Note: the PDK is modified. The flow below ran on ASAP7 with modified .lib files, in which the cells' delays, pin capacitances and power were randomly rescaled. The results are therefore not those of the original ASAP7. The other PDK files (.lef, .gds, wire RC) are unchanged.

--- config.mk ---
export PLATFORM = asap7
export DESIGN_NAME = sample_demux
export DESIGN_NICKNAME = d
export VERILOG_FILES = /design/src/rtl/ols_pkg.sv /design/src/rtl/sample_demux.sv
export SDC_FILE = /design/constraint.sdc
export NUM_CORES = 1
export LEC_CHECK = 0
export BUFFER_PORTS_ARGS = -buffer_cell BUFx4_ASAP7_75t_R
export CAP_MARGIN = 40
export CORE_AREA = 1 1 15.9 16.1
export CORNER = TC
export DETAILED_ROUTE_END_ITERATION = 8
export DIE_AREA = 0 0 16.9 17.1
export PLACE_DENSITY = 0.72
export SLEW_MARGIN = 20
export SYNTH_ARGS = -nofsm -noshare
export SYNTH_HDL_FRONTEND = slang
export SYNTH_SLANG_ARGS = --single-unit
export TC_NLDM_LIB_FILES = /design/modified/asap7sc7p5t_AO_RVT_TT_nldm_211120.lib /design/modified/asap7sc7p5t_INVBUF_RVT_TT_nldm_220122.lib /design/modified/asap7sc7p5t_OA_RVT_TT_nldm_211120.lib /design/modified/asap7sc7p5t_SIMPLE_RVT_TT_nldm_211120.lib /design/modified/asap7sc7p5t_SEQ_RVT_TT_nldm_220123.lib
--- constraint.sdc ---
# times in ps, capacitances in fF
create_clock -name clock -period 1000 [get_ports clock]
set_clock_uncertainty 5 [all_clocks]
set_input_delay 0 -clock clock [delete_from_list [all_inputs] [get_ports clock]]
set_output_delay 0 -clock clock [all_outputs]
set_load 5 [all_outputs]
--- src/rtl/ols_pkg.sv ---
// Shared definitions for the logic-analyzer front end: lane count helpers
// and the demux mode encoding.
package ols_pkg;

    localparam logic DEMUX_OFF = 1'b0;
    localparam logic DEMUX_ON  = 1'b1;

    // Lanes per output word: two per clock pair.
    function automatic int unsigned lanes_of(input int unsigned pack);
        return 2 * pack;
    endfunction

    // Width of a counter that must hold 0..LANES inclusive.
    function automatic int unsigned fill_width(input int unsigned pack);
        return $clog2(2 * pack + 1);
    endfunction

endpackage

--- src/rtl/sample_demux.sv ---
// Sample demultiplexer/packer. Captures one (normal) or two (demux: in-phase
// plus 180-degree) CHANNELS-wide samples per enabled clock into a word of
// 2*PACK lanes and emits it with a one-cycle valid strobe. Flush emits a
// zero-padded partial word.
// Ports:
//   clock, resetN       clock and async active-low reset
//   dataInput           rising-edge sample
//   dataInput180        falling-edge sample, already retimed to clock
//   sampleEnable        capture qualifier
//   demuxMode           0 = dataInput only, 1 = both inputs each enabled cycle
//   flush               emit the current partial word
//   dataOutput          packed word, lane 0 in the LSBs and oldest
//   dataValid           one-cycle strobe qualifying dataOutput
module sample_demux
    import ols_pkg::*;
#(
    parameter int unsigned CHANNELS = 16,
    parameter int unsigned PACK     = 2
) (
    input  logic                                   clock,
    input  logic                                   resetN,
    input  logic [CHANNELS-1:0]                    dataInput,
    input  logic [CHANNELS-1:0]                    dataInput180,
    input  logic                                   sampleEnable,
    input  logic                                   demuxMode,
    input  logic                                   flush,
    output logic [CHANNELS*lanes_of(PACK)-1:0]     dataOutput,
    output logic                                   dataValid
);

    localparam int unsigned LANES = lanes_of(PACK);
    localparam int unsigned FW    = fill_width(PACK);

    logic [FW-1:0]                      fill_q, fill_d;
    logic                               mode_q, mode_d;
    logic [LANES-1:0][CHANNELS-1:0]     lane_q, lane_d;
    logic [CHANNELS*LANES-1:0]          data_output_q, data_output_d;
    logic                               data_valid_q, data_valid_d;

    logic                               mode_eff_c;
    logic [FW-1:0]                      fill_next_c;
    logic                               emit_c;
    logic [LANES-1:0]                   we_a_c, we_b_c;
    logic [LANES-1:0][CHANNELS-1:0]     word_c;

    // A new word picks up demuxMode; inside a word the latched mode rules.
    assign mode_eff_c  = (fill_q == '0) ? demuxMode : mode_q;
    assign fill_next_c = sampleEnable
                       ? fill_q + ((mode_eff_c == DEMUX_ON) ? FW'(2) : FW'(1))
                       : fill_q;
    // Capture happens before the emit decision, so flush+enable strobes once.
    assign emit_c      = (fill_next_c == FW'(LANES)) || (flush && (fill_next_c != '0));

    // Per-lane write enables and the zero-padded output view of each lane.
    for (genvar i = 0; i < LANES; i++) begin : g_lane
        assign we_a_c[i] = sampleEnable && (fill_q == FW'(i));
        assign we_b_c[i] = sampleEnable && (mode_eff_c == DEMUX_ON)
                        && ((fill_q + FW'(1)) == FW'(i));
        assign lane_d[i] = we_a_c[i] ? dataInput
                         : (we_b_c[i] ? dataInput180 : lane_q[i]);
        // Stale lanes beyond the fill point must not leak on flush.
        assign word_c[i] = (FW'(i) < fill_next_c) ? lane_d[i] : '0;
    end

    // Next-state for counter, mode and the output register.
    always_comb begin
        fill_d        = fill_next_c;
        mode_d        = mode_eff_c;
        data_output_d = data_output_q;
        data_valid_d  = 1'b0;
        if (emit_c) begin
            fill_d        = '0;
            data_output_d = word_c;
            data_valid_d  = 1'b1;
        end
    end

    // State registers.
    always_ff @(posedge clock or negedge resetN) begin
        if (!resetN) begin
            fill_q        <= '0;
            mode_q        <= DEMUX_OFF;
            lane_q        <= '0;
            data_output_q <= '0;
            data_valid_q  <= 1'b0;
        end else begin
            fill_q        <= fill_d;
            mode_q        <= mode_d;
            lane_q        <= lane_d;
            data_output_q <= data_output_d;
            data_valid_q  <= data_valid_d;
        end
    end

    assign dataOutput = data_output_q;
    assign dataValid  = data_valid_q;

endmodule

--- asap7_excerpts/config.mk ---
# Excerpt of asap7/config.mk
# A value set with ?= is a default, which the design's own settings replace.
export DONT_USE_CELLS          = *x1p*_ASAP7* *xp*_ASAP7*
export DONT_USE_CELLS          += SDF* ICG*
export MIN_ROUTING_LAYER       ?= M2
export MIN_CLK_ROUTING_LAYER   ?= M4
export MAX_ROUTING_LAYER       ?= M7
--- asap7_excerpts/tech.lef ---
# Excerpt of asap7/lef/asap7_tech_1x_201209.lef
LAYER M2
  TYPE ROUTING ;
  DIRECTION HORIZONTAL ;
  WIDTH 0.018 ;
  PITCH 0.045 0.036 ;
END M2
LAYER M3
  TYPE ROUTING ;
  DIRECTION VERTICAL ;
  PITCH 0.036 ;
  WIDTH 0.018 ;
END M3
LAYER M4
  TYPE ROUTING ;
  DIRECTION HORIZONTAL ;
  PITCH 0.048 ;
  WIDTH 0.024 ;
END M4
LAYER M5
  TYPE ROUTING ;
  DIRECTION VERTICAL ;
  PITCH 0.048 ;
  WIDTH 0.024 ;
END M5
LAYER M6
  TYPE ROUTING ;
  DIRECTION HORIZONTAL ;
  PITCH 0.064 ;
  WIDTH 0.032 ;
END M6
LAYER M7
  TYPE ROUTING ;
  DIRECTION VERTICAL ;
  PITCH 0.064 ;
  WIDTH 0.032 ;
  TYPE ROUTING ;
  DIRECTION VERTICAL ;
END M7
# Excerpt of asap7/lef/asap7sc7p5t_28_R_1x_220121a.lef
SITE asap7sc7p5t
  CLASS CORE ;
  SIZE 0.054 BY 0.270 ;
END asap7sc7p5t
--- asap7_excerpts/setRC.tcl ---
# Excerpt of asap7/setRC.tcl
# Resistance in kohm and capacitance in fF, per um of wire. Final timing uses extracted values instead.
set_layer_rc -layer M2 -resistance 4.62311E-02 -capacitance 1.84542E-01
set_layer_rc -layer M3 -resistance 3.63251E-02 -capacitance 1.53955E-01
set_layer_rc -layer M4 -resistance 2.03083E-02 -capacitance 1.89434E-01
set_layer_rc -layer M5 -resistance 1.93005E-02 -capacitance 1.71593E-01
set_layer_rc -layer M6 -resistance 1.18619E-02 -capacitance 1.76146E-01
set_layer_rc -layer M7 -resistance 1.25311E-02 -capacitance 1.47030E-01
set_wire_rc -signal -resistance 3.23151E-02 -capacitance 1.73323E-01
set_wire_rc -clock -resistance 5.13971E-02 -capacitance 1.44549E-01
--- asap7_excerpts/modified/cells.lib ---
/* Modified .lib (not the original ASAP7 values) */
/* Excerpt of the modified library that the flow read. Cells: for some kinds of gate, the type with
   the most instances after synthesis (run 1). Some cells of the worst setup path after synthesis
   (run 1) are included. Delay tables are given for some arcs of that path, cut to the rows and
   columns near its slews and loads. Of an arc's conditions, only those that set its delay on the
   path are kept. Further tables are examples, with their first few index points only. All files
   have the units and conditions of the first. Everything else is left out. */
/* /design/modified/asap7sc7p5t_AO_RVT_TT_nldm_211120.lib (modified) */
library (asap7sc7p5t_AO_RVT_TT_nldm_211120) {
  delay_model : table_lookup;
  capacitive_load_unit (1,ff);
  leakage_power_unit : "1pW";
  time_unit : "1ps";
  voltage_unit : "1V";
  nom_voltage : 0.7;
  lu_table_template (delay_template_7x7_x1) {
    variable_1 : input_net_transition;
    variable_2 : total_output_net_capacitance;
  }
  cell (AO21x2_ASAP7_75t_R) {
    area : 0.10206;
    leakage_power () {
      value : 311.461;
    }
    pin (Y) {
      direction : output;
      function : "(A1 * A2) + (B)";
      max_capacitance : 92.16;
    }
    pin (A1) {
      direction : input;
      capacitance : 0.556339;
    }
    pin (A2) {
      direction : input;
      capacitance : 0.5718;
    }
    pin (B) {
      direction : input;
      capacitance : 0.572446;
    }
  }
  cell (AO31x2_ASAP7_75t_R) {
    area : 0.23328;
    pin (Y) {
      direction : output;
      function : "(A1 * A2 * A3) + (B)";
      max_capacitance : 92.16;
      timing () {
        related_pin : "A2";
        timing_sense : positive_unate;
        timing_type : combinational;
        cell_fall (delay_template_7x7_x1) {
          index_1 ("10, 20");
          index_2 ("1.44, 2.88");
          values ( \
            "25.0865, 28.8141", \
            "28.1931, 31.9021" \
          );
        }
      }
    }
    pin (A1) {
      direction : input;
      capacitance : 1.10756;
    }
    pin (A2) {
      direction : input;
      capacitance : 1.03094;
    }
    pin (A3) {
      direction : input;
      capacitance : 1.02065;
    }
    pin (B) {
      direction : input;
      capacitance : 0.911775;
    }
  }
}
/* /design/modified/asap7sc7p5t_INVBUF_RVT_TT_nldm_220122.lib (modified) */
library (asap7sc7p5t_INVBUF_RVT_TT_nldm_211120) {
  lu_table_template (delay_template_7x7_x1) {
    variable_1 : input_net_transition;
    variable_2 : total_output_net_capacitance;
  }
  power_lut_template (power_template_7x7_x1) {
    variable_1 : input_transition_time;
    variable_2 : total_output_net_capacitance;
  }
  cell (BUFx2_ASAP7_75t_R) {
    area : 0.0729;
    leakage_power () {
      value : 206.003;
    }
    pin (Y) {
      direction : output;
      function : "A";
      max_capacitance : 92.16;
      timing () {
        related_pin : "A";
        timing_sense : positive_unate;
        timing_type : combinational;
        cell_fall (delay_template_7x7_x1) {
          index_1 ("5, 10, 20, 40");
          index_2 ("2.88, 5.76, 11.52");
          values ( \
            "23.6695, 29.4586, 40.1046", \
            "25.5472, 31.3369, 41.9835", \
            "29.501, 35.2171, 45.9758", \
            "36.7638, 42.5763, 53.2657" \
          );
        }
      }
    }
    pin (A) {
      direction : input;
      capacitance : 0.512908;
    }
  }
  cell (INVx1_ASAP7_75t_R) {
    area : 0.04374;
    leakage_power () {
      value : 67.5296;
    }
    pin (Y) {
      direction : output;
      function : "!A";
      max_capacitance : 46.08;
      timing () {
        related_pin : "A";
        timing_sense : negative_unate;
        timing_type : combinational;
        cell_rise (delay_template_7x7_x1) {
          index_1 ("5, 10, 20");
          index_2 ("0.72, 1.44, 2.88");
          values ( \
            "8.08137, 11.5143, 18.2233", \
            "10.1783, 13.5906, 20.2561", \
            "13.564, 17.8643, 24.7626" \
          );
        }
      }
      internal_power () {
        related_pin : "A";
        rise_power (power_template_7x7_x1) {
          index_1 ("5, 10");
          index_2 ("0.72, 1.44");
          values ( \
            "0.126439, 0.129747", \
            "0.120886, 0.124008" \
          );
        }
      }
    }
    pin (A) {
      direction : input;
      capacitance : 0.756312;
    }
  }
}
/* /design/modified/asap7sc7p5t_OA_RVT_TT_nldm_211120.lib (modified) */
library (asap7sc7p5t_OA_RVT_TT_nldm_211120) {
  lu_table_template (delay_template_7x7_x1) {
    variable_1 : input_net_transition;
    variable_2 : total_output_net_capacitance;
  }
  power_lut_template (power_template_7x7_x1) {
    variable_1 : input_transition_time;
    variable_2 : total_output_net_capacitance;
  }
  cell (OA211x2_ASAP7_75t_R) {
    area : 0.11664;
    leakage_power () {
      value : 242.422;
    }
    pin (Y) {
      direction : output;
      function : "(A1 * B * C) + (A2 * B * C)";
      max_capacitance : 92.16;
      timing () {
        related_pin : "B";
        timing_sense : positive_unate;
        timing_type : combinational;
        when : "(A1 * A2 * C)";
        cell_fall (delay_template_7x7_x1) {
          index_1 ("10, 20");
          index_2 ("1.44, 2.88, 5.76");
          values ( \
            "41.624, 46.1923, 53.4132", \
            "45.3535, 49.8997, 57.1695" \
          );
        }
      }
      internal_power () {
        related_pin : "C";
        when : "(!A1 * A2 * B)";
        rise_power (power_template_7x7_x1) {
          index_1 ("5, 10, 20");
          index_2 ("1.44, 2.88");
          values ( \
            "0.215292, 0.222364", \
            "0.213037, 0.220268", \
            "0.211431, 0.218108" \
          );
        }
      }
    }
    pin (A1) {
      direction : input;
      capacitance : 0.527139;
    }
    pin (A2) {
      direction : input;
      capacitance : 0.558261;
    }
    pin (B) {
      direction : input;
      capacitance : 0.425317;
    }
    pin (C) {
      direction : input;
      capacitance : 0.43681;
    }
  }
}
/* /design/modified/asap7sc7p5t_SIMPLE_RVT_TT_nldm_211120.lib (modified) */
library (asap7sc7p5t_SIMPLE_RVT_TT_nldm_211120) {
  lu_table_template (delay_template_7x7_x1) {
    variable_1 : input_net_transition;
    variable_2 : total_output_net_capacitance;
  }
  cell (AND2x2_ASAP7_75t_R) {
    area : 0.08748;
    leakage_power () {
      value : 172.254;
    }
    pin (Y) {
      direction : output;
      function : "(A * B)";
      max_capacitance : 92.16;
      timing () {
        related_pin : "A";
        timing_sense : positive_unate;
        timing_type : combinational;
        cell_rise (delay_template_7x7_x1) {
          index_1 ("5, 10");
          index_2 ("1.44, 2.88");
          values ( \
            "13.7351, 16.2679", \
            "14.5913, 17.1164" \
          );
        }
      }
    }
    pin (A) {
      direction : input;
      capacitance : 0.599324;
    }
    pin (B) {
      direction : input;
      capacitance : 0.652639;
    }
  }
  cell (NAND2x1_ASAP7_75t_R) {
    area : 0.08748;
    leakage_power () {
      value : 127.73;
    }
    pin (Y) {
      direction : output;
      function : "(!A) + (!B)";
      max_capacitance : 46.08;
      timing () {
        related_pin : "A";
        timing_sense : negative_unate;
        timing_type : combinational;
        cell_rise (delay_template_7x7_x1) {
          index_1 ("5, 10, 20");
          index_2 ("0.72, 1.44");
          values ( \
            "7.57528, 9.73915", \
            "8.82752, 11.0624", \
            "11.498, 13.6908" \
          );
        }
      }
    }
    pin (A) {
      direction : input;
      capacitance : 0.861459;
    }
    pin (B) {
      direction : input;
      capacitance : 0.861588;
    }
  }
  cell (NOR2x1_ASAP7_75t_R) {
    area : 0.08748;
    leakage_power () {
      value : 90.2691;
    }
    pin (Y) {
      direction : output;
      function : "(!A * !B)";
      max_capacitance : 46.08;
      timing () {
        related_pin : "A";
        timing_sense : negative_unate;
        timing_type : combinational;
        cell_rise (delay_template_7x7_x1) {
          index_1 ("5, 10, 20");
          index_2 ("0.72, 1.44, 2.88");
          values ( \
            "11.5852, 15.0874, 21.9867", \
            "13.4621, 16.9919, 23.9271", \
            "16.4421, 20.3699, 27.3423" \
          );
        }
      }
    }
    pin (A) {
      direction : input;
      capacitance : 1.33181;
    }
    pin (B) {
      direction : input;
      capacitance : 1.35285;
    }
  }
  cell (OR3x1_ASAP7_75t_R) {
    area : 0.08748;
    pin (Y) {
      direction : output;
      function : "(A) + (B) + (C)";
      max_capacitance : 46.08;
      timing () {
        related_pin : "B";
        timing_sense : positive_unate;
        timing_type : combinational;
        cell_fall (delay_template_7x7_x1) {
          index_1 ("10, 20, 40, 80");
          index_2 ("0.72, 1.44, 2.88");
          values ( \
            "20.8565, 23.474, 27.8086", \
            "22.6053, 25.2238, 29.5559", \
            "25.8759, 28.5264, 32.894", \
            "30.7995, 33.5853, 38.1064" \
          );
        }
      }
    }
    pin (A) {
      direction : input;
      capacitance : 0.550103;
    }
    pin (B) {
      direction : input;
      capacitance : 0.514348;
    }
    pin (C) {
      direction : input;
      capacitance : 0.514614;
    }
  }
  cell (OR4x1_ASAP7_75t_R) {
    area : 0.10206;
    leakage_power () {
      value : 114.587;
    }
    pin (Y) {
      direction : output;
      function : "(A) + (B) + (C) + (D)";
      max_capacitance : 46.08;
    }
    pin (A) {
      direction : input;
      capacitance : 0.554443;
    }
    pin (B) {
      direction : input;
      capacitance : 0.513225;
    }
    pin (C) {
      direction : input;
      capacitance : 0.509433;
    }
    pin (D) {
      direction : input;
      capacitance : 0.527526;
    }
  }
  cell (TIEHIx1_ASAP7_75t_R) {
    area : 0.04374;
    leakage_power () {
      value : 0.94698;
    }
    pin (H) {
      direction : output;
      function : "1";
    }
  }
  cell (XNOR2x2_ASAP7_75t_R) {
    area : 0.16038;
    leakage_power () {
      value : 328.786;
    }
    pin (Y) {
      direction : output;
      function : "(A * B) + (!A * !B)";
      max_capacitance : 92.16;
      timing () {
        related_pin : "A";
        timing_sense : positive_unate;
        timing_type : combinational;
        when : "B";
        cell_rise (delay_template_7x7_x1) {
          index_1 ("5, 10");
          index_2 ("1.44, 2.88");
          values ( \
            "22.1207, 25.8538", \
            "23.287, 27.0197" \
          );
        }
      }
    }
    pin (A) {
      direction : input;
      capacitance : 0.87539;
    }
    pin (B) {
      direction : input;
      capacitance : 0.846313;
    }
  }
}
/* /design/modified/asap7sc7p5t_SEQ_RVT_TT_nldm_220123.lib (modified) */
library (asap7sc7p5t_SEQ_RVT_TT_nldm_220123) {
  lu_table_template (delay_template_7x7) {
    variable_1 : input_net_transition;
    variable_2 : total_output_net_capacitance;
  }
  power_lut_template (passive_power_template_7x1) {
    variable_1 : input_transition_time;
  }
  cell (DFFASRHQNx1_ASAP7_75t_R) {
    area : 0.37908;
    leakage_power () {
      value : 453.031;
    }
    pin (QN) {
      direction : output;
      function : "IQN";
      max_capacitance : 46.08;
      timing () {
        related_pin : "CLK";
        timing_sense : non_unate;
        timing_type : rising_edge;
        cell_fall (delay_template_7x7) {
          index_1 ("5, 10");
          index_2 ("1.44, 2.88, 5.76");
          values ( \
            "64.5276, 74.6099, 89.5163", \
            "66.4423, 76.5294, 91.4357" \
          );
        }
      }
    }
    pin (CLK) {
      direction : input;
      capacitance : 0.486044;
      internal_power () {
        when : "(!D * !RESETN * !SETN * !QN)";
        rise_power (passive_power_template_7x1) {
          index_1 ("5, 10");
          values ( \
            "0.440573, 0.435778" \
          );
        }
      }
    }
    pin (D) {
      direction : input;
      capacitance : 0.589763;
    }
    pin (RESETN) {
      direction : input;
      capacitance : 0.776779;
    }
    pin (SETN) {
      direction : input;
      capacitance : 1.13342;
    }
    ff (IQN,IQNN) {
      clear : "!SETN";
      clocked_on : "CLK";
      next_state : "!D";
      preset : "!RESETN";
    }
  }
}
Results with the modified .lib:
Word-level counts from Yosys, hierarchy flattened
Index checks and enable logic that the tools add are counted.

Register bits after elaboration: 133. Input bits: 37. Output and inout bits: 65. Word-level logic and storage cells: 52.

Add/sub/neg operators: 2. Order comparisons: 4. Eq/ne operators: 7. Muxes and demuxes: 17. Reduce and logical (&&, ||, !) cells: 14.

Operator list (count): $mux W16 (12); $eq A3 B2 Y1 const B (4); $logic_and A1 B1 Y1 (10); $eq A3 B1 Y1 const B (2); $logic_not A3 Y1 (2); $lt A1 B3 Y1 const A (2); $lt A2 B3 Y1 const A (2); $mux W3 (2); $add A3 B1 Y3 const B (1); $add A3 B2 Y3 (1); $eq A3 B3 Y1 const B (1); $reduce_bool A3 Y1 (1); $mux W1 (2); $mux W2 (1); $logic_or A1 B1 Y1 (1).

Logic depth before layout (Yosys ltp)
Gate-level depths: netlist (run 1).

Depth after elaboration: 9. Depth in mapped cells: 9. Depth with buffers taken out: 5.

Worst setup path before layout (run 1)
Ideal clock, no wire load.

Kind: register to register. Start: reg fill_q[0]. End: reg data_output_q[53], in the netlist dataOutput[53]. Setup time: 31.1 ps. Data arrival time: 318.8 ps. Required time: 963.9 ps. Slack: 645.1 ps. Stages on the path, launching flop included: 10. Buffers on the path: 4. Period minus slack after synthesis: 354.9 ps. Cells stage by stage: DFFASRHQNx1 -> BUFx12f -> AO31x2 -> OA211x2 -> AO211x2 -> BUFx6f -> BUFx6f -> BUFx2 -> OR3x1 -> OAI21x1.

Longest elaborated chain between the ends: 8. Elaborated cells on any way between the ends: 19. Those cells by class: add/sub: 2; order compare: 1; eq/ne: 3; mux: 6; reduce/logical: 7.

Ends and longest elaborated chain: start: declaration (line sample_demux.sv:34) `logic [FW-1:0] fill_q, fill_d;`; start signal: assignment (line sample_demux.sv:87) `fill_q <= fill_d;`; branches (longest 8 deep; another with $add A3 B2 Y3); end signal: assignment (line sample_demux.sv:90) `data_output_q <= data_output_d;`; end: declaration (line sample_demux.sv:37) `logic [CHANNELS*LANES-1:0] data_output_q, data_output_d;`.

Several ways; the timed one is not identified. A chain may end at the register's enable or synchronous reset.

Worst setup path after layout (run 1)
Start: reg fill_q[1]. End: reg data_output_q[32], in the netlist dataOutput[32].

The elaborated chain is that of the path after synthesis.

Cells and area after synthesis (run 1), for the excerpt's cell types
Cells by type: INVx1 (count 134, area of all instances 5.861 um^2); DFFASRHQNx1 (count 133, area of all instances 50.418 um^2); OA211x2 (count 52, area of all instances 6.065 um^2); BUFx2 (count 42, area of all instances 3.062 um^2); AND2x2 (count 36, area of all instances 3.149 um^2); OR4x1 (count 35, area of all instances 3.572 um^2); OR3x1 (count 32, area of all instances 2.799 um^2); AO21x2 (count 28, area of all instances 2.858 um^2); NOR2x1 (count 20, area of all instances 1.750 um^2); AO31x2 (count 18, area of all instances 4.199 um^2); NAND2x1 (count 4, area of all instances 0.350 um^2); XNOR2x2 (count 2, area of all instances 0.321 um^2); TIEHIx1 (count 1, area of all instances 0.044 um^2); other types (23) (count 221, area of all instances 26.434 um^2); all cells (count 758, area of all instances 110.881 um^2).

Worst setup path after synthesis (run 1), arc by arc
Ideal clock, no wire load.

Kind: register to register. Clock arrival at the launching flip-flop: 0.0 ps.

Arcs: DFFASRHQNx1 (pins CLK -> QN, transitions rise -> fall, input slew 0.0 ps, load 2.25 fF, cell delay 68.3 ps, arrival at the output 68.3 ps); BUFx12f (pins A -> Y, transitions fall -> fall, input slew 37.3 ps, load 10.34 fF, cell delay 31.6 ps, arrival at the output 99.8 ps); AO31x2 (pins A2 -> Y, transitions fall -> fall, input slew 13.6 ps, load 1.50 fF, cell delay 26.4 ps, arrival at the output 126.2 ps); OA211x2 (pins B -> Y, transitions fall -> fall, input slew 12.3 ps, load 1.48 fF, cell delay 42.6 ps, arrival at the output 168.8 ps); AO211x2 (pins A2 -> Y, transitions fall -> fall, input slew 17.8 ps, load 2.49 fF, cell delay 35.9 ps, arrival at the output 204.8 ps); BUFx6f (pins A -> Y, transitions fall -> fall, input slew 17.4 ps, load 7.13 fF, cell delay 25.8 ps, arrival at the output 230.6 ps); BUFx6f (pins A -> Y, transitions fall -> fall, input slew 14.2 ps, load 5.24 fF, cell delay 23.1 ps, arrival at the output 253.7 ps); BUFx2 (pins A -> Y, transitions fall -> fall, input slew 11.8 ps, load 5.14 fF, cell delay 30.8 ps, arrival at the output 284.5 ps); OR3x1 (pins B -> Y, transitions fall -> fall, input slew 23.8 ps, load 1.35 fF, cell delay 25.5 ps, arrival at the output 310.0 ps); OAI21x1 (pins B -> Y, transitions fall -> rise, input slew 12.1 ps, load 0.59 fF, cell delay 8.8 ps, arrival at the output 318.8 ps).

Data arrival time: 318.8 ps. Required time: 963.9 ps. Slack: 645.1 ps.

Results with the modified .lib:
==> metrics.md, run 1 <==
| Metric | Value |
|---|---|
| Final standard cell area without fillers | `141.8 µm²` |
| Clock insertion delay at the later pin of the skew report | `96 ps` |
| Mean cell area of the mapped netlist | `0.1463 µm²` |
| Total overflow reported by the global router | `0` |
| Highest net fanout along the worst path | `64` |
| Maximum number of pins on one net before global-route repair | `70` |
| Unrepaired setup endpoints after global routing | `false` |
| Port bufs | `101` |
| Cell types occupying the most area after synthesis | `DFFASRHQNx1_ASAP7_75t_R, OA211x2_ASAP7_75t_R, INVx1_ASAP7_75t_R` |
| Number of warnings printed during yosys synthesis | `1` |
| Number of cells on the critical path | `6` |
| R2r worst-path depth | `6` |
| Detailed Route Iter0 Violations | `229` |
| Final setup violation count | `0` |
| Endpoint arrival time on the critical path | `704 ps` |
| Post-synthesis sequential element count | `133` |
| Post-DRT Antenna Nets | `0` |
| WL per Instance | `2.328 µm` |
| Via count | `8996` |
| Sum of net half-perimeters after detailed placement | `1807 µm` |
| Setup TNS | `0 ps` |
| Vias in the first global route | `7831` |
| Buf+Inv Stages, Crit Path | `2` |
| Ratio of cells with drive above 1 in the final layout | `41.11%` |
| TritonCTS clock tree | `done` |
| Critical path cell sequence | `INVx2 > AND4x2 > AO221x2 > BUFx3 > OA211x2 > AO21x2` |
| Chip width | `16.90 µm` |
| Cell Area, Placed | `125.2 µm²` |
| Sequential area share after synthesis | `45.47%` |
| Worst Hold Launch | `dataInput[13]` |
| Combined area of the multi-input logic cells | `47.46 µm²` |
| Worst-case headroom to the max-slew limit | `20.05%` |
| Die area | `289.0 µm²` |
| Portion of synthesized cell area occupied by the leading cell type | `45.47%` |
| IO Pins | `102` |
| Worst setup path category | `flop to flop` |
| Maximum Capacitance Violations | `0` |
| Ratio of final minimum period to clock period | `63.56%` |
| Critical register-to-register path startpoint | `fill_q[1]` |
| Power density of the placed cells | `8528 nW/µm²` |
| Global routing usage summed across all routing layers | `11.66%` |
| Final count of hold timing violations | `0` |
| Power consumption | `1209 µW` |
| Pre-Repair DR Iteration Count | `4` |
| Post-synthesis instance total | `758` |
| Critical Path Start Type | `flop` |
| F_max | `1.573 GHz` |
| Share of synthesized registers carrying an async set or reset | `100.0%` |
| Cell type group with the largest total delay on the critical path | `buffers and inverters` |
| Result of the run | `complete, no violations` |
| Distinct cell type count after synthesis | `36` |
| Synth Flop Type | `DFFASRHQNx1_ASAP7_75t_R` |
| Setup fix buffers added after clock tree synthesis | `0` |
| Leakage | `0.1572 µW` |
| Y dimension of the die | `17.10 µm` |
| Placeable core area | `220.5 µm²` |
| H-tree level count | `4` |
| Cell area after synthesis | `110.9 µm²` |
| Area growth, synth to finish | `27.90%` |
| Global-route wire length before repair | `4265 µm` |
| Least-Margin Pin Slew | `255.8 ps` |
| Hold-critical path depth | `5` |
| Starting utilization of the core area | `50.28%` |
| Inserted Clock Buffers | `17` |
| Final weighted congestion in routability-driven placement | `0.5934` |
| Final wirelength | `2810 µm` |
| Row count | `55` |
| Req. time, crit path | `1069 ps` |
| Slew Viols, Final | `0` |
| Worst vdd ir | `2.857 mV` |
| Root buffer cell | `BUFx4_ASAP7_75t_R` |
| Max clock buf depth | `2` |
| Clock-pin slew reported for the worst setup and hold paths after clock tree synthesis | `18 ps` |
| Area occupied by registers | `50.42 µm²` |
| Number of inserted diodes | `0` |
| Residual DRC | `0` |
| Worst min-delay path category | `primary input to flop` |
| CP max stage delay | `154 ps` |
| Number of fill cells in the layout | `1112` |
| Per-cell via count in the routed design | `7.453` |
| Critical path startpoint | `fill_q[1]` |
| Post-layout nets | `1121` |
| TritonCTS sink count | `133` |
| Dominant cell type by area after synthesis | `DFFASRHQNx1_ASAP7_75t_R` |
| Crit path time final | `635.6 ps` |
| Kind of capture point of the worst setup path | `flop` |
| Critical-path cell with the highest stage delay | `DFFASRHQNx1_ASAP7_75t_R` |
[Yosys cell counts, types with 16 or more instances]
cell type and number:
OAI21x1_ASAP7_75t_R 31, OA211x2_ASAP7_75t_R 52, BUFx2_ASAP7_75t_R 42, OA21x2_ASAP7_75t_R 20
OR3x1_ASAP7_75t_R 32, AO32x1_ASAP7_75t_R 16, AO21x2_ASAP7_75t_R 28, NOR2x1_ASAP7_75t_R 20
AO31x2_ASAP7_75t_R 18, DFFASRHQNx1_ASAP7_75t_R 133, AND2x2_ASAP7_75t_R 36, OR5x1_ASAP7_75t_R 17
OR4x1_ASAP7_75t_R 35, AND3x1_ASAP7_75t_R 18, NOR3x1_ASAP7_75t_R 16, INVx1_ASAP7_75t_R 134
OAI22x1_ASAP7_75t_R 16, AO221x1_ASAP7_75t_R 17, AND5x1_ASAP7_75t_R 16, BUFx3_ASAP7_75t_R 18
[kinds of logic after synthesis]
group | after synthesis | synth area share, %
xor+xnor | 2 | 0.2893
flops | 133 | 45.47
buf+inv | 213 | 11.70
simple gates | 201 | 18.54
compound gates | 208 | 23.96
other cells | 1 | 0.03945
[cell type report]
cell class,count,area share [%]
tie cells,133,4.102
clock buffers,25,4.164
repair buffers,251,15.82
flip-flops and latches,133,35.55
well taps,110,2.262
inverters,137,4.287
clock inverters,7,0.3495
multi-input cells,411,33.46
[flip-flops by register name (all words and copies together), names as in the netlist]
register,count
dataOutput,64
dataValid,1
fill_q,3
lane_q,64
mode_q,1
[per-stage QoR]
stage	util, %	setup WS [ps]	hold WS, ps	cells
after floorplan	-	645.1	-28.49	890
after global placement	56.19	414.5	28.33	1032
after detailed placement	56.77	415.6	28.01	1036
after CTS	63.81	410.8	0.2063	1192
after global routing	64.31	357.5	0.1621	1207
final	64.31	364.4	3.346	1207
[worst register-to-register path, stage delays in order (launching register included)]
cell,delay (ps)
DFFASRHQNx1_ASAP7_75t_R,154
INVx2_ASAP7_75t_R,121
AND4x2_ASAP7_75t_R,63
AO221x2_ASAP7_75t_R,55
BUFx3_ASAP7_75t_R,61
OA211x2_ASAP7_75t_R,131
AO21x2_ASAP7_75t_R,24
[timing repair]
item                                    in CTS  in global routing
endpoints found under the setup margin       0                  0
hold buffers                               124                 15
endpoints found under the hold margin      169                 17
[path summary, 6_finish.rpt]
| path | end | slack, ps |
|---|---|---|
| max | dataOutput[32] | 364 |
| min | lane_q[29] | 3 |
| max reg2reg | dataOutput[32] | 364 |
| min reg2reg | dataOutput[55] | 63 |
| max in group asynchronous | dataOutput[5] | 885 |
| min in group asynchronous | dataOutput[39] | 10 |
[placed cells by master (no fill, tap or decap), drive strengths merged]
master | Yosys | final
INV | 137 | 144
AO221 | 17 | 17
OR3 | 32 | 32
AO32 | 16 | 16
AND5 | 17 | 17
NOR2 | 20 | 20
AO31 | 18 | 18
OAI22 | 16 | 16
OAI21 | 31 | 31
NOR3 | 16 | 16
BUF | 76 | 276
OR4 | 35 | 35
TIEHI | 1 | 133
NAND2 | 4 | 4
AND2 | 37 | 37
DFFASRHQN | 133 | 133
AND4 | 3 | 3
AOI211 | 1 | 1
AND3 | 18 | 18
OA21 | 20 | 20
OR5 | 17 | 17
XNOR2 | 2 | 2
OR2 | 2 | 2
AO211 | 1 | 1
AO21 | 36 | 36
OA211 | 52 | 52
[power breakdown]
part,switching [µW],total (µW),leakage (µW),internal (µW)
clock,68.8,246,0.0143,178
sequential,31.3,447,0.0357,415
combinational,245,516,0.107,271
total,345,1210,0.157,864
[routing by layer]
| metal | share of wire (%) | routed length [µm] | global-route usage [%] | up-vias |
|---|---|---|---|---|
| M3 | 49 | 1389 | 22.77 | 798 |
| M5 | 3.2 | 89 | 3.253 | 0 |
| M2 | 35 | 975 | 27.96 | 4910 |
| M4 | 13 | 356 | 3.438 | 92 |
| M1 | - | - | - | 3196 |
| M6 | 0 | 0 | 0 | 0 |
| M7 | 0 | 0 | 0 | - |
Note: power is estimated with default switching activity, not from simulation.
==> run 2, diff against run 1 <==
--- a/config.mk
+++ b/config.mk
@@ -5,12 +5,13 @@
 export SDC_FILE = /design/constraint.sdc
 export NUM_CORES = 1
 export LEC_CHECK = 0
+export ABC_AREA = 1
 export BUFFER_PORTS_ARGS = -buffer_cell BUFx4_ASAP7_75t_R
 export CAP_MARGIN = 40
-export CORE_AREA = 1 1 15.9 16.1
+export CORE_AREA = 1 1 17 17.2
 export CORNER = TC
 export DETAILED_ROUTE_END_ITERATION = 8
-export DIE_AREA = 0 0 16.9 17.1
+export DIE_AREA = 0 0 18 18.2
 export PLACE_DENSITY = 0.72
 export SLEW_MARGIN = 20
 export SYNTH_ARGS = -nofsm -noshare
==> constraint.sdc (replaced) <==
# times in ps, capacitances in fF
create_clock -name clock -period 589 [get_ports clock]
set_clock_uncertainty 5 [all_clocks]
set_input_delay 0 -clock clock [delete_from_list [all_inputs] [get_ports clock]]
set_output_delay 0 -clock clock [all_outputs]
set_load 5 [all_outputs]
Results with the modified .lib:
==> run 2 against run 1 <==
  * Combinational power increased by 93%
  * Cell area increased by 13%
  * Critical endpoint is now dataOutput[21]
  * Utilization decreased by 0.94 points
  * Fmax increased by 49%
  * Routed wire length decreased by 0.50%
  * Total power increased by 73%
  * Sequential power increased by 57%
==> metrics.md, run 2 <==
| Metric | Value |
|---|---|
| Synth Flop Type | `DFFASRHQNx1_ASAP7_75t_R` |
| Die area | `327.6 µm²` |
| Endpoint arrival time on the critical path | `492 ps` |
| Chip width | `18 µm` |
| Placed Cells incl. Taps | `1201` |
| Buf+Inv Stages, Crit Path | `2` |
| Residual DRC | `0` |
| Critical-path cell with the highest stage delay | `DFFASRHQNx1_ASAP7_75t_R` |
| Detail Route M3 WL | `1372 µm` |
| Highest net fanout along the worst path | `64` |
| F_max | `2.342 GHz` |
| Unrepaired setup endpoints after global routing | `false` |
| Most common cell after layout, fill and taps aside | `NAND2x1_ASAP7_75t_R` |
| Total overflow reported by the global router | `0` |
| Maximum number of pins on one net before global-route repair | `88` |
| Global-route wire length before repair | `4389 µm` |
| Final standard cell area without fillers | `160.8 µm²` |
| Mean cell area of the mapped netlist | `0.1433 µm²` |
| M2 wire length | `1056 µm` |
| Final setup violation count | `0` |
| Worst setup path category | `flop to flop` |
| IO Pins | `102` |
| WL per Instance | `1.996 µm` |
| H-tree level count | `4` |
| Maximum Capacitance Violations | `0` |
| Per-cell via count in the routed design | `6.366` |
| Starting utilization of the core area | `50.55%` |
| Worst min-delay path category | `primary input to flop` |
| Final wirelength | `2796 µm` |
| Y dimension of the die | `18.20 µm` |
| Critical Path Start Type | `flop` |
| Portion of synthesized cell area occupied by the leading cell type | `39.30%` |
| Cell area after synthesis | `128.3 µm²` |
| Resized cells post-CTS | `0` |
| Ratio of final minimum period to clock period | `72.50%` |
| Routed length on M4 | `286 µm` |
| Vias in the first global route | `8166` |
| TritonCTS clock tree | `done` |
| Final standard cell utilization of the core | `63.37%` |
| Ratio of cells with drive above 1 in the final layout | `39.91%` |
| Placeable core area | `253.8 µm²` |
| Cell types occupying the most area after synthesis | `DFFASRHQNx1_ASAP7_75t_R, NAND2x1_ASAP7_75t_R, NAND3x1_ASAP7_75t_R` |
| Setup TNS | `0 ps` |
| Req. time, crit path | `654 ps` |
| Number of fill cells in the layout | `1316` |
| Sequential area share after synthesis | `39.30%` |
| Number of inserted diodes | `0` |
| Worst-case register-to-register setup slack | `162 ps` |
| Most common cell on crit path | `NAND2x2_ASAP7_75t_R` |
| Combined area of the multi-input logic cells | `66.28 µm²` |
| Pre-Repair DR Iteration Count | `5` |
| Post-synthesis sequential element count | `133` |
| Slew Viols, Final | `0` |
| Clock insertion delay at the later pin of the skew report | `92 ps` |
| Root buffer cell | `BUFx4_ASAP7_75t_R` |
| Port bufs | `101` |
| Post-DRT Antenna Nets | `0` |
| Leakage | `0.1735 µW` |
| Critical path cell sequence | `NAND3x2 > NAND2x1 > NAND2x2 > NAND3x1 > NAND2x2 > INVx3 > NAND3x2 > BUFx6f > NAND3x1 > NAND2x2` |
| TritonCTS sink count | `133` |
| Kind of capture point of the worst setup path | `flop` |
| Post-layout nets | `1307` |
| Area growth, synth to finish | `25.36%` |
| Dominant cell type by area after synthesis | `DFFASRHQNx1_ASAP7_75t_R` |
| CP max stage delay | `105 ps` |
| Global routing usage summed across all routing layers | `10.65%` |
| Synth top cells by count | `NAND2x1_ASAP7_75t_R, DFFASRHQNx1_ASAP7_75t_R, INVx1_ASAP7_75t_R, NAND3x1_ASAP7_75t_R, NAND2x2_ASAP7_75t_R` |
| Inserted Clock Buffers | `17` |
| Clock-pin slew reported for the worst setup and hold paths after clock tree synthesis | `16 ps` |
| Result of the run | `complete, no violations` |
| Final weighted congestion in routability-driven placement | `0.5596` |
| Power density of the placed cells | `13030 nW/µm²` |
| Worst vdd ir | `5.156 mV` |
| Area occupied by registers | `50.42 µm²` |
| Row count | `59` |
| Cell Area, Placed | `142.1 µm²` |
| Highest-count cells in the layout ignoring fill and taps | `NAND2x1_ASAP7_75t_R, BUFx2_ASAP7_75t_R, DFFASRHQNx1_ASAP7_75t_R, TIEHIx1_ASAP7_75t_R, BUFx4_ASAP7_75t_R` |
| Worst-case headroom to the max-slew limit | `27.71%` |
| Sum of net half-perimeters after detailed placement | `1787 µm` |
| Share of synthesized registers carrying an async set or reset | `100.0%` |
| Post-synthesis instance total | `895` |
| Least-Margin Pin Slew | `231.3 ps` |
| Number of warnings printed during yosys synthesis | `1` |
| Crit path time final | `427.0 ps` |
| Cell type group with the largest total delay on the critical path | `simple AND/OR/NAND/NOR gates` |
| Filler-free cell count of the finished design | `1401` |
| Via count | `8919` |
| Max clock buf depth | `2` |
| Detailed Route Iter0 Violations | `240` |
| Final count of hold timing violations | `0` |
| Count leader, synth | `NAND2x1_ASAP7_75t_R` |
| Distinct cell type count after synthesis | `22` |
==> run 2: cell types whose count changed in the layout (fill, tap and decap cells not counted), moves of 30 or more <==
cell                 delta
OA211x2_ASAP7_75t_R    -52
OR4x1_ASAP7_75t_R      -35
NAND2x1_ASAP7_75t_R   +184
OR3x1_ASAP7_75t_R      +32
OAI21x1_ASAP7_75t_R    -31
NAND3x1_ASAP7_75t_R   +101
BUFx2_ASAP7_75t_R      +30
NAND2x2_ASAP7_75t_R    +91
AND2x2_ASAP7_75t_R     +48
AND3x1_ASAP7_75t_R     +31
INVx1_ASAP7_75t_R      -32
==> run 2: worst register-to-register path, stage delays in order (launching register included) <==
cell	delay [ps]
DFFASRHQNx1_ASAP7_75t_R	105
NAND3x2_ASAP7_75t_R	29
NAND2x1_ASAP7_75t_R	11
NAND2x2_ASAP7_75t_R	40
NAND3x1_ASAP7_75t_R	19
NAND2x2_ASAP7_75t_R	15
INVx3_ASAP7_75t_R	16
NAND3x2_ASAP7_75t_R	17
BUFx6f_ASAP7_75t_R	57
NAND3x1_ASAP7_75t_R	80
NAND2x2_ASAP7_75t_R	12
==> run 2: cell families after synthesis <==
group | share of synthesized area [%]
DFF | 39.30
buffers and inverters | 8.991
other | 0.03410
and+or+nand+nor | 51.67
==> run 2: layer usage <==
metal / global-route usage [%] / part of all wire [%]
M6: 0 / 0
M3: 21.23 / 49
M4: 2.882 / 10
M7: 0 / 0
M2: 25.31 / 38
M5: 2.788 / 2.9
==> run 2: worst paths after layout <==
| path | end | cells after the start | startpoint |
|---|---|---|---|
| max in group asynchronous | dataOutput[62] | 9 | resetN |
| hold / removal | lane_q[20] | 6 | dataInput[4] |
| setup reg to reg | dataOutput[21] | 10 | fill_q[0] |
| min in group asynchronous | dataOutput[17] | 7 | resetN |
| setup / recovery | dataOutput[21] | 10 | fill_q[0] |
| hold reg to reg | lane_q[21] | 3 | lane_q[21] |
==> run 2: timing repair <==
| item | 4_1_cts | 5_1_grt |
|---|---|---|
| hold endpoints to repair | 179 | 8 |
| hold buffers | 162 | 4 |
| setup buffers | 0 | 0 |
==> run 2: through the flow <==
step,hold slack (ps),setup slack (ps),total power [µW]
floorplan,-28.49,271.5,1521
global placement,24.16,180.6,1624
detailed placement,24.17,177.1,1631
CTS,0.02718,171.5,2095
global route,0.2285,152.2,2146
finish,3.076,162.0,2096
==> run 2: final cells by class <==
type                            instances  area share (%)
Tie cell                              133           3.618
Tap cell                              118           2.140
Clock buffer                           25           3.418
Timing Repair Buffer                  277           14.95
Sequential cell                       133           31.35
Multi-Input combinational cell        602           41.22
Clock inverter                          7          0.3355
Inverter                              106           2.965
==> run 2: where the power goes <==
part	switching [µW]	leakage, µW	internal [µW]	total, µW
logic	478	0.126	516	995
clock network	120	0.0133	279	398
registers	40.8	0.0344	662	703
total	639	0.173	1460	2100
